`src/rtl/alu_scheduler.sv`:
```
// Two-requester front end for a shared multi-cycle ALU.
// Round-robin grant, fixed per-class latency countdown, held response.
module alu_scheduler #(
    parameter int unsigned SIMPLE_LAT = 2,
    parameter int unsigned MUL_LAT    = 4,
    parameter int unsigned DIV_LAT    = 34
) (
    input  logic        clk,
    input  logic        rst,
    input  logic        req0_valid,
    output logic        req0_ready,
    input  logic [31:0] req0_operator_1,
    input  logic [31:0] req0_operator_2,
    input  logic [4:0]  req0_opcode,
    input  logic        req1_valid,
    output logic        req1_ready,
    input  logic [31:0] req1_operator_1,
    input  logic [31:0] req1_operator_2,
    input  logic [4:0]  req1_opcode,
    output logic [31:0] alu_operator_1,
    output logic [31:0] alu_operator_2,
    output logic [4:0]  alu_opcode,
    input  logic [31:0] alu_answer,
    output logic        resp_valid,
    input  logic        resp_ready,
    output logic        resp_id,
    output logic [31:0] resp_answer,
    output logic        busy
);

    typedef enum logic [1:0] {
        IDLE,
        EXEC,
        RESP
    } state_t;

    localparam logic [5:0] SIMPLE_CNT = 6'(SIMPLE_LAT - 1);
    localparam logic [5:0] MUL_CNT    = 6'(MUL_LAT - 1);
    localparam logic [5:0] DIV_CNT    = 6'(DIV_LAT - 1);

    state_t      state_q, state_d;
    logic        rr_q, rr_d;
    logic [5:0]  cnt_q, cnt_d;
    logic [31:0] a_q, a_d;
    logic [31:0] b_q, b_d;
    logic [4:0]  opc_q, opc_d;
    logic        id_q, id_d;
    logic [31:0] ans_q, ans_d;

    logic        gnt1;
    logic [31:0] sel_a;
    logic [31:0] sel_b;
    logic [4:0]  sel_op;
    logic [5:0]  sel_cnt;
    logic        is_mul;
    logic        is_div;

    // requester 1 wins when alone or when the pointer favours it
    always_comb begin
        gnt1   = req1_valid && (!req0_valid || rr_q);
        sel_a  = gnt1 ? req1_operator_1 : req0_operator_1;
        sel_b  = gnt1 ? req1_operator_2 : req0_operator_2;
        sel_op = gnt1 ? req1_opcode : req0_opcode;
        is_mul = (sel_op >= 5'd2) && (sel_op <= 5'd5);
        is_div = (sel_op >= 5'd6) && (sel_op <= 5'd9);
        sel_cnt = SIMPLE_CNT;
        unique case (1'b1)
            is_mul:  sel_cnt = MUL_CNT;
            is_div:  sel_cnt = DIV_CNT;
            default: sel_cnt = SIMPLE_CNT;
        endcase
    end

    always_comb begin
        state_d    = state_q;
        rr_d       = rr_q;
        cnt_d      = cnt_q;
        a_d        = a_q;
        b_d        = b_q;
        opc_d      = opc_q;
        id_d       = id_q;
        ans_d      = ans_q;
        req0_ready = 1'b0;
        req1_ready = 1'b0;
        unique case (state_q)
            IDLE: begin
                if ((req0_valid || req1_valid) && !rst) begin
                    req0_ready = !gnt1;
                    req1_ready = gnt1;
                    a_d        = sel_a;
                    b_d        = sel_b;
                    opc_d      = sel_op;
                    id_d       = gnt1;
                    cnt_d      = sel_cnt;
                    state_d    = EXEC;
                end
            end
            EXEC: begin
                if (cnt_q == 6'd0) begin
                    ans_d   = alu_answer;
                    state_d = RESP;
                end else begin
                    cnt_d = cnt_q - 6'd1;
                end
            end
            RESP: begin
                if (resp_ready) begin
                    state_d = IDLE;
                    rr_d    = ~id_q;
                end
            end
            default: state_d = IDLE;
        endcase
    end

    always_ff @(posedge clk or posedge rst) begin
        if (rst) begin
            state_q <= IDLE;
            rr_q    <= 1'b0;
            cnt_q   <= 6'd0;
            a_q     <= 32'd0;
            b_q     <= 32'd0;
            opc_q   <= 5'd0;
            id_q    <= 1'b0;
            ans_q   <= 32'd0;
        end else begin
            state_q <= state_d;
            rr_q    <= rr_d;
            cnt_q   <= cnt_d;
            a_q     <= a_d;
            b_q     <= b_d;
            opc_q   <= opc_d;
            id_q    <= id_d;
            ans_q   <= ans_d;
        end
    end

    assign alu_operator_1 = a_q;
    assign alu_operator_2 = b_q;
    assign alu_opcode     = opc_q;
    assign resp_valid     = (state_q == RESP);
    assign resp_id        = id_q;
    assign resp_answer    = ans_q;
    assign busy           = (state_q != IDLE);

endmodule

```
`config.mk`:
```
export PLATFORM = asap7
export DESIGN_NAME = alu_scheduler
export DESIGN_NICKNAME = d
export VERILOG_FILES = /design/src/rtl/alu_scheduler.sv
export SDC_FILE = /design/constraint.sdc
export NUM_CORES = 1
export LEC_CHECK = 0
export BUFFER_PORTS_ARGS = -buffer_cell BUFx2_ASAP7_75t_R
export CELL_PAD_IN_SITES_DETAIL_PLACEMENT = 2
export CELL_PAD_IN_SITES_GLOBAL_PLACEMENT = 2
export CORE_ASPECT_RATIO = 1.5
export CORE_MARGIN = 1
export CORE_UTILIZATION = 30
export CORNER = TC
export DETAILED_ROUTE_END_ITERATION = 6
export PLACE_DENSITY = 0.82
export SLEW_MARGIN = 40
export SYNTH_ARGS = -nofsm -noshare
export SYNTH_HDL_FRONTEND = slang
export SYNTH_SLANG_ARGS = --single-unit
```
`constraint.sdc`:
```
# times in ps, capacitances in fF
create_clock -name clk -period 370 [get_ports clk]
set_input_delay 18.5 -clock clk [delete_from_list [all_inputs] [get_ports clk]]
set_output_delay 18.5 -clock clk [all_outputs]
set_load 2 [all_outputs]
```
# == Word-level counts from Yosys, hierarchy flattened ==
# Cells that the tools add are included.
# totals
inputBits,175
regBits,111
output_inout_bits,106
wordCells,53
# classes
n_bitwise,1
mux,15
magnitude_cmp,4
addsub,1
reduce_logical,18
eq_ne,6
# ops
op,count
$mux W32,2
$pmux W6 S2,2
$mux W6,2
$logic_not A6 Y1,1
$mux W2,3
$ne A2 B2 Y1 const B,3
$pmux W2 S3,1
$reduce_and A2 Y1,3
$reduce_and A3 Y1,2
$sub A6 B1 Y6 const B,1
$ge A5 B2 Y1 const B,1
$ge A5 B3 Y1 const B,1
$le A5 B3 Y1 const B,1
$le A5 B4 Y1 const B,1
$mux W5,1
$logic_and A1 B1 Y1,4
$mux W1,4
$reduce_bool A2 Y1,2
$logic_not A1 Y1,3
$eq A2 B1 Y1 const B,1
$eq A2 B2 Y1 const B,1
$logic_not A2 Y1,1
$logic_or A1 B1 Y1,2
$ne A2 B1 Y1 const B,1
$not A1 Y1,1

# == Longest topological paths before layout ==
# Gate-level depths: netlist (run 1).
# logic_depth
depth_word,9
ltp_mapped,7
mapped_depth_nobuf,4

# == Least setup slack after synthesis (run 1) ==
# No wires, ideal clock.
# synth_timing
path_kind,register -> register
startpoint,register state_q[1]
endpoint,register ans_q[11] (netlist: resp_answer[11])
arrival_ps,239.7
synth_period_minus_slack_ps,258.5
n_path_buf,2
setup_slack_ps,111.5
setup_time_ps,18.8
stages_incl_launch_ff,7
required_ps,351.2
path_cell_list,DFFASRHQNx1 > INVx2 > OR5x1 > BUFx3 > BUFx3 > NAND2x1 > OA21x2
# synth_via
elab_chain_cells,2
# synth_lines
item,line_no,text
from (decl),41,"state_t state_q, state_d;"
from (signal assigned),127,state_q <= state_d;
$eq A2 B1 Y1,85,unique case (state_q)
$reduce_and A2 Y1 (no line),-,
to (signal assigned),134,ans_q <= ans_d;
to (decl),48,"logic [31:0] ans_q, ans_d;"
# Every way passes these cells.
# A chain may end at the register's enable or synchronous reset.

# == Final worst setup path (run 1) ==
# layout_timing
startpoint,register state_q[0]
endpoint,output req1_ready
# layout_via
elab_chain_cells,2
# layout_lines
item,line_no,text
$logic_not A2 Y1,85,
$mux W1,85,
to (decl),16,"output logic req1_ready,"
# Every way passes these cells.

==> flow_metrics.tcl, run 1 <==
set metrics [dict create \
    status "complete, no violations" \
    antenna_left 0 \
    critPathRequiredTime_ps 352 \
    ios 281 \
    detail_route.wl_per_cell_um 2.35 \
    grt_pass1_wl_um 5080 \
    ys_seq_elements 111 \
    io_buffers 280 \
    vias 8876 \
    clk_latency_ps 70 \
    cp.arrival_ps 327 \
    remaining_drc_errors 0 \
    critPathKind "reg2out" \
    drive_gt1_share_pct 54.4 \
    pre_cts_ws_ps 84.5 \
    setup_ws_ps 24.7 \
    grt_max_degree 86 \
    setup_viol 0 \
    seq_area_sq_um 42.1 \
    h-tree-depth 3 \
    dpl.hpwl_um 2030 \
    place.gp.congestion 0.543 \
    drv_cap 0 \
    drt_iter0_markers 147 \
    rows 77 \
    clk_pin_slew_ps 31 \
    fin_worst_skew_ps 5.03 \
    dp_cells 1174 \
    cp-start-kind "register" \
    power_density_mw_per_mm2 15700 \
    wl_um 3500 \
    grt_pass1_vias 8936 \
    peakVddDrop_mv 3.33 \
    worst_pin_slew_ps 173 \
    yosysSeqAreaShare_pct 47.9 \
    yosysWarningCount 1 \
    cts_resized 0 \
    netlist.area_leader.share_pct 47.9 \
    synth_cell_types 31 \
    netlist_area_sq_um 87.8 \
    fin_tns_setup_ps 0 \
    overflow 0 \
    power.leakage_nw 98.6 \
    period_share_pct 93.3 \
    fp.dieArea_sq_um 366 \
    root_buffer "BUFx4" \
    gr-usage-all-layers_pct 11.0 \
    yosys_most_used_dff "DFFASRHQNx1" \
    final_cells 1489 \
    clock.fmax_mhz 2900 \
    rsz0062_at_grt "false" \
    hp-class "in2async" \
    dr.pass1.iters 3 \
    finalHoldViolations 0 \
    start_util_pct 30.3 \
    cp_max_fo 58 \
    yosys.area.top_type "DFFASRHQNx1" \
    max-slew-margin-rel_pct 45.8 \
    yosys-top-cells-area "DFFASRHQNx1 (48%), OA21x2 (12%), NAND2x1 (11%), AO21x1 (7.1%), AND3x1 (7.0%)" \
    die_w_um 16.0 \
    syn-mean-instance-area_sq_um 0.132 \
    fill_cells 2136 \
    cts_tree "built" \
    vias_per_cell 5.96 \
    setup.worst_path.end_class "output pin" \
    final_nets 1505 \
    cts_buffer_depth 2 \
    cts_sinks 111 \
    slew_violations 0 \
    netlist_instances 663 \
    cts-buffers-inserted 9 \
    dieHeight_um 22.9 \
    multi_input_area_sq_um 37.0 \
    fin_crit_ps 345 \
    ys_async_sr_fraction_pct 100 \
    core_sq_um 290 \
    n_antenna_cell 0 \
    syn2layout_area_growth_pct 58.5 \
]
==> area by class of cell <==
class,count,area share (%)
multi-input combinational,393,26.6
clock inverter,1,0.0524
inverter,113,3.59
sequential,111,30.3
tap,154,3.23
tie,111,3.49
clock buffer,15,1.38
timing repair buffer,591,31.4
==> report_power, final <==
group	switching (mW)	total, mW	internal [mW]	leakage [nW]
Sequential	0.148	0.775	0.626	20.7
Combinational	0.557	1.19	0.631	75.3
Clock	0.117	0.214	0.0975	2.55
==> through the flow <==
stage	hold WS (ps)	cell area [sq um]	power, mW	utilization, %
finish	1.73	139	2.18	48.0
global route	-0.391	139	2.26	48.0
CTS	-17.8	135	2.13	46.5
detailed placement	46.1	115	1.80	39.8
global placement	45.8	115	1.78	39.8
floorplan	27.7	92.6	1.50	-
==> cell usage in the layout, fill, tap and decap left out, drive strengths merged, types with 2 or more instances in the layout <==
cell | netlist | layout
AOI21 | 2 | 2
AO21 | 71 | 71
DFFASRHQN | 111 | 111
NOR3 | 3 | 3
NAND2 | 110 | 110
OA21 | 102 | 102
TIEHI | 1 | 111
AOI211 | 3 | 3
AND4 | 5 | 5
OR3 | 5 | 5
AND3 | 70 | 70
BUF | 45 | 606
NOR2 | 4 | 4
INV | 113 | 114
OR2 | 4 | 4
AND2 | 5 | 5
==> registers in the layout (all words and copies together) (netlist names) <==
| signal | flops |
|---|---|
| alu_operator_2 | 32 |
| alu_operator_1 | 32 |
| cnt_q | 6 |
| alu_opcode | 5 |
| state_q | 2 |
| resp_id | 1 |
| rr_q | 1 |
| resp_answer | 32 |
==> kinds of logic after synthesis <==
kind of cell	count (synthesis)	share of synthesized area [%]
AO/OA/AOI/OAI	184	20.8
XOR/XNOR	1	0.183
buffers and inverters	158	9.79
flip-flops	111	47.9
other	1	0.0498
AND/OR/NAND/NOR	208	21.3
==> path summary, 6_finish.rpt <==
| kind | startpoint | to | slack (ps) | depth (start not counted) |
|---|---|---|---|---|
| worst min register to register | alu_opcode[4] | alu_opcode[4] | 58 | 1 |
| min in group clk | req1_operator_2[26] | alu_operator_2[26] | 11 | 4 |
| worst min-delay path | rst | rr_q | 2 | 3 |
| worst max-delay path | state_q[0] | req1_ready | 25 | 5 |
| max in group asynchronous | rst | alu_operator_2[16] | 249 | 4 |
| worst max register to register | state_q[1] | resp_answer[25] | 42 | 7 |
==> synthesized netlist by cell type (2+ instances only) <==
| master | number |
|---|---|
| BUFx2 | 25 |
| AND3x1 | 70 |
| AO21x1 | 71 |
| AND2x2 | 5 |
| INVx1 | 112 |
| BUFx4f | 2 |
| NAND2x1 | 109 |
| NOR3x1 | 3 |
| AOI211x1 | 3 |
| OA21x2 | 102 |
| OR2x2 | 4 |
| AOI21x1 | 2 |
| AND4x1 | 4 |
| DFFASRHQNx1 | 111 |
| NOR2x1 | 3 |
| BUFx3 | 18 |
| OR3x1 | 5 |
==> worst max-delay path, stage by stage (launching register included) <==
cell and delay, ps:
DFFASRHQNx1 89, NAND2x2 25, OR3x1 29, BUFx6f 44
NOR2x2 26, BUFx2 28
==> what timing repair did <==
| item | 4_1_cts | 5_1_grt |
|---|---|---|
| endpoints found under the setup margin | 0 | 1 |
| endpoints found under the hold margin | 155 | 73 |
| hold buffers | 240 | 58 |
| setup buffers | 0 | 1 |
==> metal layers <==
metal	part of all wire [%]	routed length [um]	global-route usage (%)	vias to the layer above
M1	-	-	-	3347
M2	33	1160	20.3	4859
M3	52	1830	23.9	501
M4	8.3	291	4.41	169
M5	6.4	224	5.32	0
M6	0	0	0	0
M7	0	0	0	-
No activity file was read; power rests on OpenSTA's default activity.
==> run 2: changes to the inputs <==
--- a/config.mk
+++ b/config.mk
@@ -8,12 +8,13 @@
 export BUFFER_PORTS_ARGS = -buffer_cell BUFx2_ASAP7_75t_R
 export CELL_PAD_IN_SITES_DETAIL_PLACEMENT = 2
 export CELL_PAD_IN_SITES_GLOBAL_PLACEMENT = 2
-export CORE_ASPECT_RATIO = 1.5
+export CORE_ASPECT_RATIO = 0.5
 export CORE_MARGIN = 1
 export CORE_UTILIZATION = 30
 export CORNER = TC
 export DETAILED_ROUTE_END_ITERATION = 6
 export PLACE_DENSITY = 0.82
+export SKIP_LAST_GASP = 1
 export SLEW_MARGIN = 40
 export SYNTH_ARGS = -nofsm -noshare
 export SYNTH_HDL_FRONTEND = slang
==> run 2 against run 1 <==
Sequential power barely moved. Clock power grew 9%. Combinational power down 13%. Largest cell class is now sequential cells. Non-clock buffer count shrank 172. Critical path depth unchanged. Total power fell by 6.2%. Wire length fell by 21%. Clock-buffer cell count down 6. Via count fell by 11%. Worst hold slack gained 1.4 ps. Cell area shrank 9.9%. Clock skew down 0.60 ps.
==> flow_metrics.tcl, run 2 (synthesis gave the netlist of run 1 again) <==
set metrics [dict create \
    dr.pass1.iters 3 \
    status "complete, no violations" \
    ios 281 \
    cts_tree "built" \
    cp.arrival_ps 330 \
    cp_max_fo 78 \
    r2r_start "state_q[1]" \
    cts_sinks 111 \
    max-slew-margin-rel_pct 50.8 \
    dieHeight_um 14.1 \
    clk_pin_slew_ps 21 \
    drt_iter0_markers 146 \
    power_density_mw_per_mm2 16300 \
    critPathKind "reg2out" \
    clkPwrFrac_pct 11.4 \
    final_common_cell "BUFx2" \
    clk_latency_ps 59 \
    layout_common_cells "BUFx2 (408), INVx1 (111), DFFASRHQNx1 (111), TIEHIx1 (111), NAND2x1 (109)" \
    start_util_pct 30.6 \
    final_nets 1333 \
    grt_pass1_wl_um 4190 \
    setup.worst_path.end_class "output pin" \
    critPathMaxStageDelay_ps 85 \
    finalHoldViolations 0 \
    dr.max_layer_used "M5" \
    io_buffers 280 \
    power.leakage_nw 87.4 \
    multi_input_area_sq_um 37.0 \
    root_buffer "BUFx8" \
    h-tree-depth 3 \
    rows 44 \
    syn2layout_area_growth_pct 42.7 \
    die_w_um 26.2 \
    fin_worst_skew_ps 4.43 \
    wl_m2_um 902 \
    drv_cap 0 \
    peakVddDrop_mv 3.25 \
    antenna_left 0 \
    path_cells "NAND2x2 -> OR3x1 -> BUFx6f -> NOR2x2 -> BUFx2" \
    fill_cells 1970 \
    clock.fmax_mhz 2870 \
    worst_pin_slew_ps 157 \
    p_comb_share_pct 50.8 \
    setup_viol 0 \
    seq_area_sq_um 42.1 \
    cp-start-kind "register" \
    cts-buffers-inserted 9 \
    rsz0062_at_grt "false" \
    core_sq_um 287 \
    dr_wl_m4_um 160 \
    hp-class "in2reg" \
    cp-startpoint "state_q[0]" \
    crit_buf_inv 2 \
    fin_tns_setup_ps 0 \
    fp.dieArea_sq_um 369 \
    overflow 0 \
    internal_power_mw 1.27 \
    cts_buffer_depth 2 \
    remaining_drc_errors 0 \
    m3_length_um 1450 \
    p_switching_uw 775 \
    cpMaxStageDelayCell "DFFASRHQNx1" \
    vias 7894 \
    grt_max_degree 87 \
    slew_violations 0 \
    cts_resized 0 \
    path_delay_family "flip-flops" \
    wl_um 2770 \
    postLayoutCoreUtil_pct 43.7 \
    place.gp.congestion 0.555 \
    fin_crit_ps 349 \
    period_share_pct 94.3 \
    seq_power_share_pct 37.8 \
    drive_gt1_share_pct 47.6 \
    power_mw 2.04 \
    hold_start "req0_opcode[3]" \
    p_sw_share_pct 38.0 \
    n_antenna_cell 0 \
    critPathRequiredTime_ps 352 \
    vias_per_cell 6.31 \
    grt_pass1_vias 8192 \
    detail_route.wl_per_cell_um 2.21 \
    dpl.hpwl_um 1930 \
    gr-usage-all-layers_pct 9.05 \
]
[run 2: cell count changes in the layout (fill, tap and decap cells not counted), moves of 2 or more]
| cell | previous run | this run |
|---|---|---|
| BUFx4 | 9 | 0 |
| BUFx8 | 3 | 9 |
| BUFx3 | 8 | 5 |
| BUFx2 | 579 | 408 |
| INVx8 | 0 | 2 |
[run 2: final timing paths]
check                           slack [ps]           endpoint  cells after the start
worst max-delay path                    21         req1_ready                      5
max in group asynchronous              244    resp_answer[18]                      5
worst min register to register          58      alu_opcode[4]                      1
min in group asynchronous               12  alu_operator_1[7]                      4
worst max register to register          57    resp_answer[14]                      7
worst min-delay path                     3      alu_opcode[3]                      3
[run 2: repair_timing]
item                                    CTS  global route
endpoints found under the setup margin    0             1
endpoints found under the hold margin   113             6
hold buffers                            122             6
setup buffers                             0             1
[run 2: power by group through the flow]
stage | registers [mW] | clock network, mW | logic (mW)
6_report | 0.772 | 0.233 | 1.04
4_1_cts | 0.775 | 0.239 | 1.04
2_1_floorplan | 0.764 | 0 | 0.739
3_5_place_dp | 0.784 | 0 | 1.01
3_3_place_gp | 0.780 | 0 | 0.999
5_1_grt | 0.786 | 0.250 | 1.09
[run 2: per-stage QoR]
stage	std cells	cell area, sq um	hold WS [ps]	worst slack, ps
after global routing	1251	125	0.292	3.82
after detailed placement	1106	113	44.3	70.9
after floorplan	773	92.6	27.7	55.1
after global placement	1106	113	43.4	78.7
final	1251	125	3.18	21.2
after CTS	1244	125	0.132	11.8
[run 2: cell type report]
type | instances | area share, %
Clock inverter | 7 | 0.780
Inverter | 113 | 3.98
Clock buffer | 9 | 1.26
Multi-Input combinational cell | 393 | 29.6
Tap cell | 88 | 2.05
Sequential cell | 111 | 33.6
Timing Repair Buffer | 419 | 24.9
Tie cell | 111 | 3.88
[run 2: worst min-delay path, delay by kind of cell]
family / cells / cell delay, ps
AO/OA/AOI/OAI: 2 / 43
buffers and inverters: 1 / 16
[run 2: routing by layer]
layer  GRT usage (%)  up-vias
M1                 -     3003
M2              16.3     4221
M3              20.1      412
M4              2.76      258
M5              4.95        0
M6                 0        0
M7                 0        -
==> run 3: changes to the inputs <==
--- a/config.mk
+++ b/config.mk
@@ -6,14 +6,16 @@
 export NUM_CORES = 1
 export LEC_CHECK = 0
 export BUFFER_PORTS_ARGS = -buffer_cell BUFx2_ASAP7_75t_R
-export CELL_PAD_IN_SITES_DETAIL_PLACEMENT = 2
+export CELL_PAD_IN_SITES_DETAIL_PLACEMENT = 1
 export CELL_PAD_IN_SITES_GLOBAL_PLACEMENT = 2
 export CORE_ASPECT_RATIO = 0.5
 export CORE_MARGIN = 1
 export CORE_UTILIZATION = 30
 export CORNER = TC
+export CTS_BUF_LIST = BUFx8_ASAP7_75t_R BUFx16f_ASAP7_75t_R
 export DETAILED_ROUTE_END_ITERATION = 6
 export PLACE_DENSITY = 0.82
+export SETUP_SLACK_MARGIN = 20.0
 export SKIP_LAST_GASP = 1
 export SLEW_MARGIN = 40
 export SYNTH_ARGS = -nofsm -noshare
==> run 3 against run 2 <==
Via count shrank 1.2%. Setup slack better by 25 ps. Register-to-register slack got worse by 3 ps. Non-clock buffer count grew 3. Total power shrank 0.36%. Clock power is essentially flat. Critical path depth did not move. Critical path type unchanged.
==> flow_metrics.tcl, run 3 (synthesis gave the netlist of run 1 again) <==
set metrics [dict create \
    period_share_pct 87.5 \
    critPathMaxStageDelay_ps 79 \
    layout_common_cells "BUFx2 (410), INVx1 (111), DFFASRHQNx1 (111), TIEHIx1 (111), NAND2x1 (109)" \
    setup_viol 0 \
    hold_depth 3 \
    clk_latency_ps 59 \
    io_buffers 280 \
    drv_cap 0 \
    design_area_sq_um 126 \
    gr-usage-all-layers_pct 8.16 \
    remaining_drc_errors 0 \
    grt_pass1_wl_um 3810 \
    critPathRequiredTime_ps 352 \
    fill_cells 1979 \
    critPathKind "reg2out" \
    cp.arrival_ps 305 \
    vias_per_cell 6.22 \
    max-slew-margin-rel_pct 58.1 \
    hold_start "req0_operator_2[28]" \
    dieHeight_um 14.1 \
    final_common_cell "BUFx2" \
    fin_worst_skew_ps 4.70 \
    rrSetupSlack_ps 54 \
    cp_max_fo 78 \
    grt_max_degree 87 \
    die_w_um 26.2 \
    root_buffer "BUFx8" \
    h-tree-depth 3 \
    worst_pin_slew_ps 134 \
    whs_endpoint "alu_operator_2[28]" \
    cts_sinks 111 \
    finalHoldViolations 0 \
    reg2reg_to "resp_answer[16]" \
    peakVddDrop_mv 3.52 \
    cts-buffers-inserted 9 \
    postLayoutCoreUtil_pct 43.9 \
    ios 281 \
    wl_um 2480 \
    core_sq_um 287 \
    start_util_pct 30.6 \
    clock.fmax_mhz 3090 \
    cpMaxStageDelayCell "DFFASRHQNx1" \
    path_cells "NAND2x2 -> OR3x1 -> BUFx10 -> NOR2x2 -> BUFx2" \
    power_density_mw_per_mm2 16200 \
    antenna_left 0 \
    clk_pin_slew_ps 22 \
    r2r_start "state_q[0]" \
    fin_tns_setup_ps 0 \
    detail_route.wl_per_cell_um 1.97 \
    status "complete, no violations" \
    vias 7799 \
    n_antenna_cell 0 \
    placed_area_sq_um 113 \
    overflow 0 \
    r2r_cells 6 \
    rsz0062_at_grt "false" \
    rows 44 \
    drt_iter0_markers 142 \
    cp-startpoint "state_q[0]" \
    grt_pass1_vias 7819 \
    hp-class "in2reg" \
    fin_crit_ps 324 \
    cts_buffer_depth 2 \
    path_delay_family "flip-flops" \
    syn2layout_area_growth_pct 43.3 \
    final_nets 1336 \
    slew_violations 0 \
    drive_gt1_share_pct 47.8 \
    power.leakage_nw 87.8 \
    cp-start-kind "register" \
    place.gp.congestion 0.555 \
    setup.worst_path.end_class "output pin" \
    fp.dieArea_sq_um 369 \
    cts_tree "built" \
    dpl.hpwl_um 1830 \
    crit_buf_inv 2 \
    dr.pass1.iters 4 \
]
-- run 3: changes by cell type in the layout (fill, tap and decap cells not counted) --
cell | before | now
BUFx2 | 408 | 410
CKINVDCx6p67 | 0 | 2
BUFx10 | 2 | 3
BUFx3 | 5 | 6
BUFx6f | 4 | 3
CKINVDCx5p33 | 1 | 0
INVx8 | 2 | 1
-- run 3: layout make-up --
class                   instances  area [sq um]  share of cell area, %
flip-flops and latches        111          42.1                   33.5
well taps                      88          2.57                   2.04
tie cells                     111          4.86                   3.86
inverters                     113          4.99                   3.96
clock buffers                   9          1.57                   1.25
repair buffers                422          31.5                   25.0
clock inverters                 7          1.21                  0.962
multi-input cells             393          37.0                   29.5
-- run 3: timing repair --
| action | 4_1_cts | 5_1_grt |
|---|---|---|
| gates cloned | 0 | 0 |
| setup endpoints to repair | 1 | 1 |
| setup buffers | 1 | 1 |
| hold endpoints to repair | 117 | 4 |
| hold buffers | 126 | 4 |
| pin swaps | 0 | 0 |
| resized for setup | 1 | 1 |
-- run 3: worst max-delay path by stage --
stage	end	cells past startpoint
2_1_floorplan	alu_opcode[0]	1
3_3_place_gp	resp_answer[1]	6
3_5_place_dp	resp_answer[16]	6
4_1_cts	req1_ready	5
5_1_grt	req1_ready	5
6_report	req1_ready	5
-- run 3: power breakdown --
part           switching [mW]  internal [mW]  total (mW)
sequential              0.140          0.628       0.769
clock                   0.138         0.0968       0.235
combinational           0.486          0.545        1.03
total                   0.765           1.27        2.03
-- run 3: worst register-to-register path: cells and delay by family, from the launching register on --
| family | cells | stage delay (ps) |
|---|---|---|
| AO/OA/AOI/OAI | 1 | 23 |
| buffers and inverters | 3 | 133 |
| flip-flops | 1 | 79 |
| AND/OR/NAND/NOR | 2 | 65 |
-- run 3: per-stage QoR --
step / power, mW / instances / hold slack [ps] / worst slack [ps]
after floorplan: 1.50 / 773 / 27.7 / 55.1
after global placement: 1.78 / 1106 / 43.4 / 78.7
after detailed placement: 1.79 / 1106 / 44.1 / 72.9
after CTS: 2.05 / 1249 / 0.265 / 26.8
after global routing: 2.12 / 1254 / 0.348 / 28.8
final: 2.03 / 1254 / 2.27 / 46.1
-- run 3: layer usage --
layer / up-vias / GRT usage (%) / routed length, um
M5: 2 / 4.62 / 237
M6: 0 / 0 / 0
M4: 254 / 2.47 / 156
M7: - / 0 / 0
M2: 4110 / 15.3 / 827
M1: 3009 / - / -
M3: 424 / 17.5 / 1250
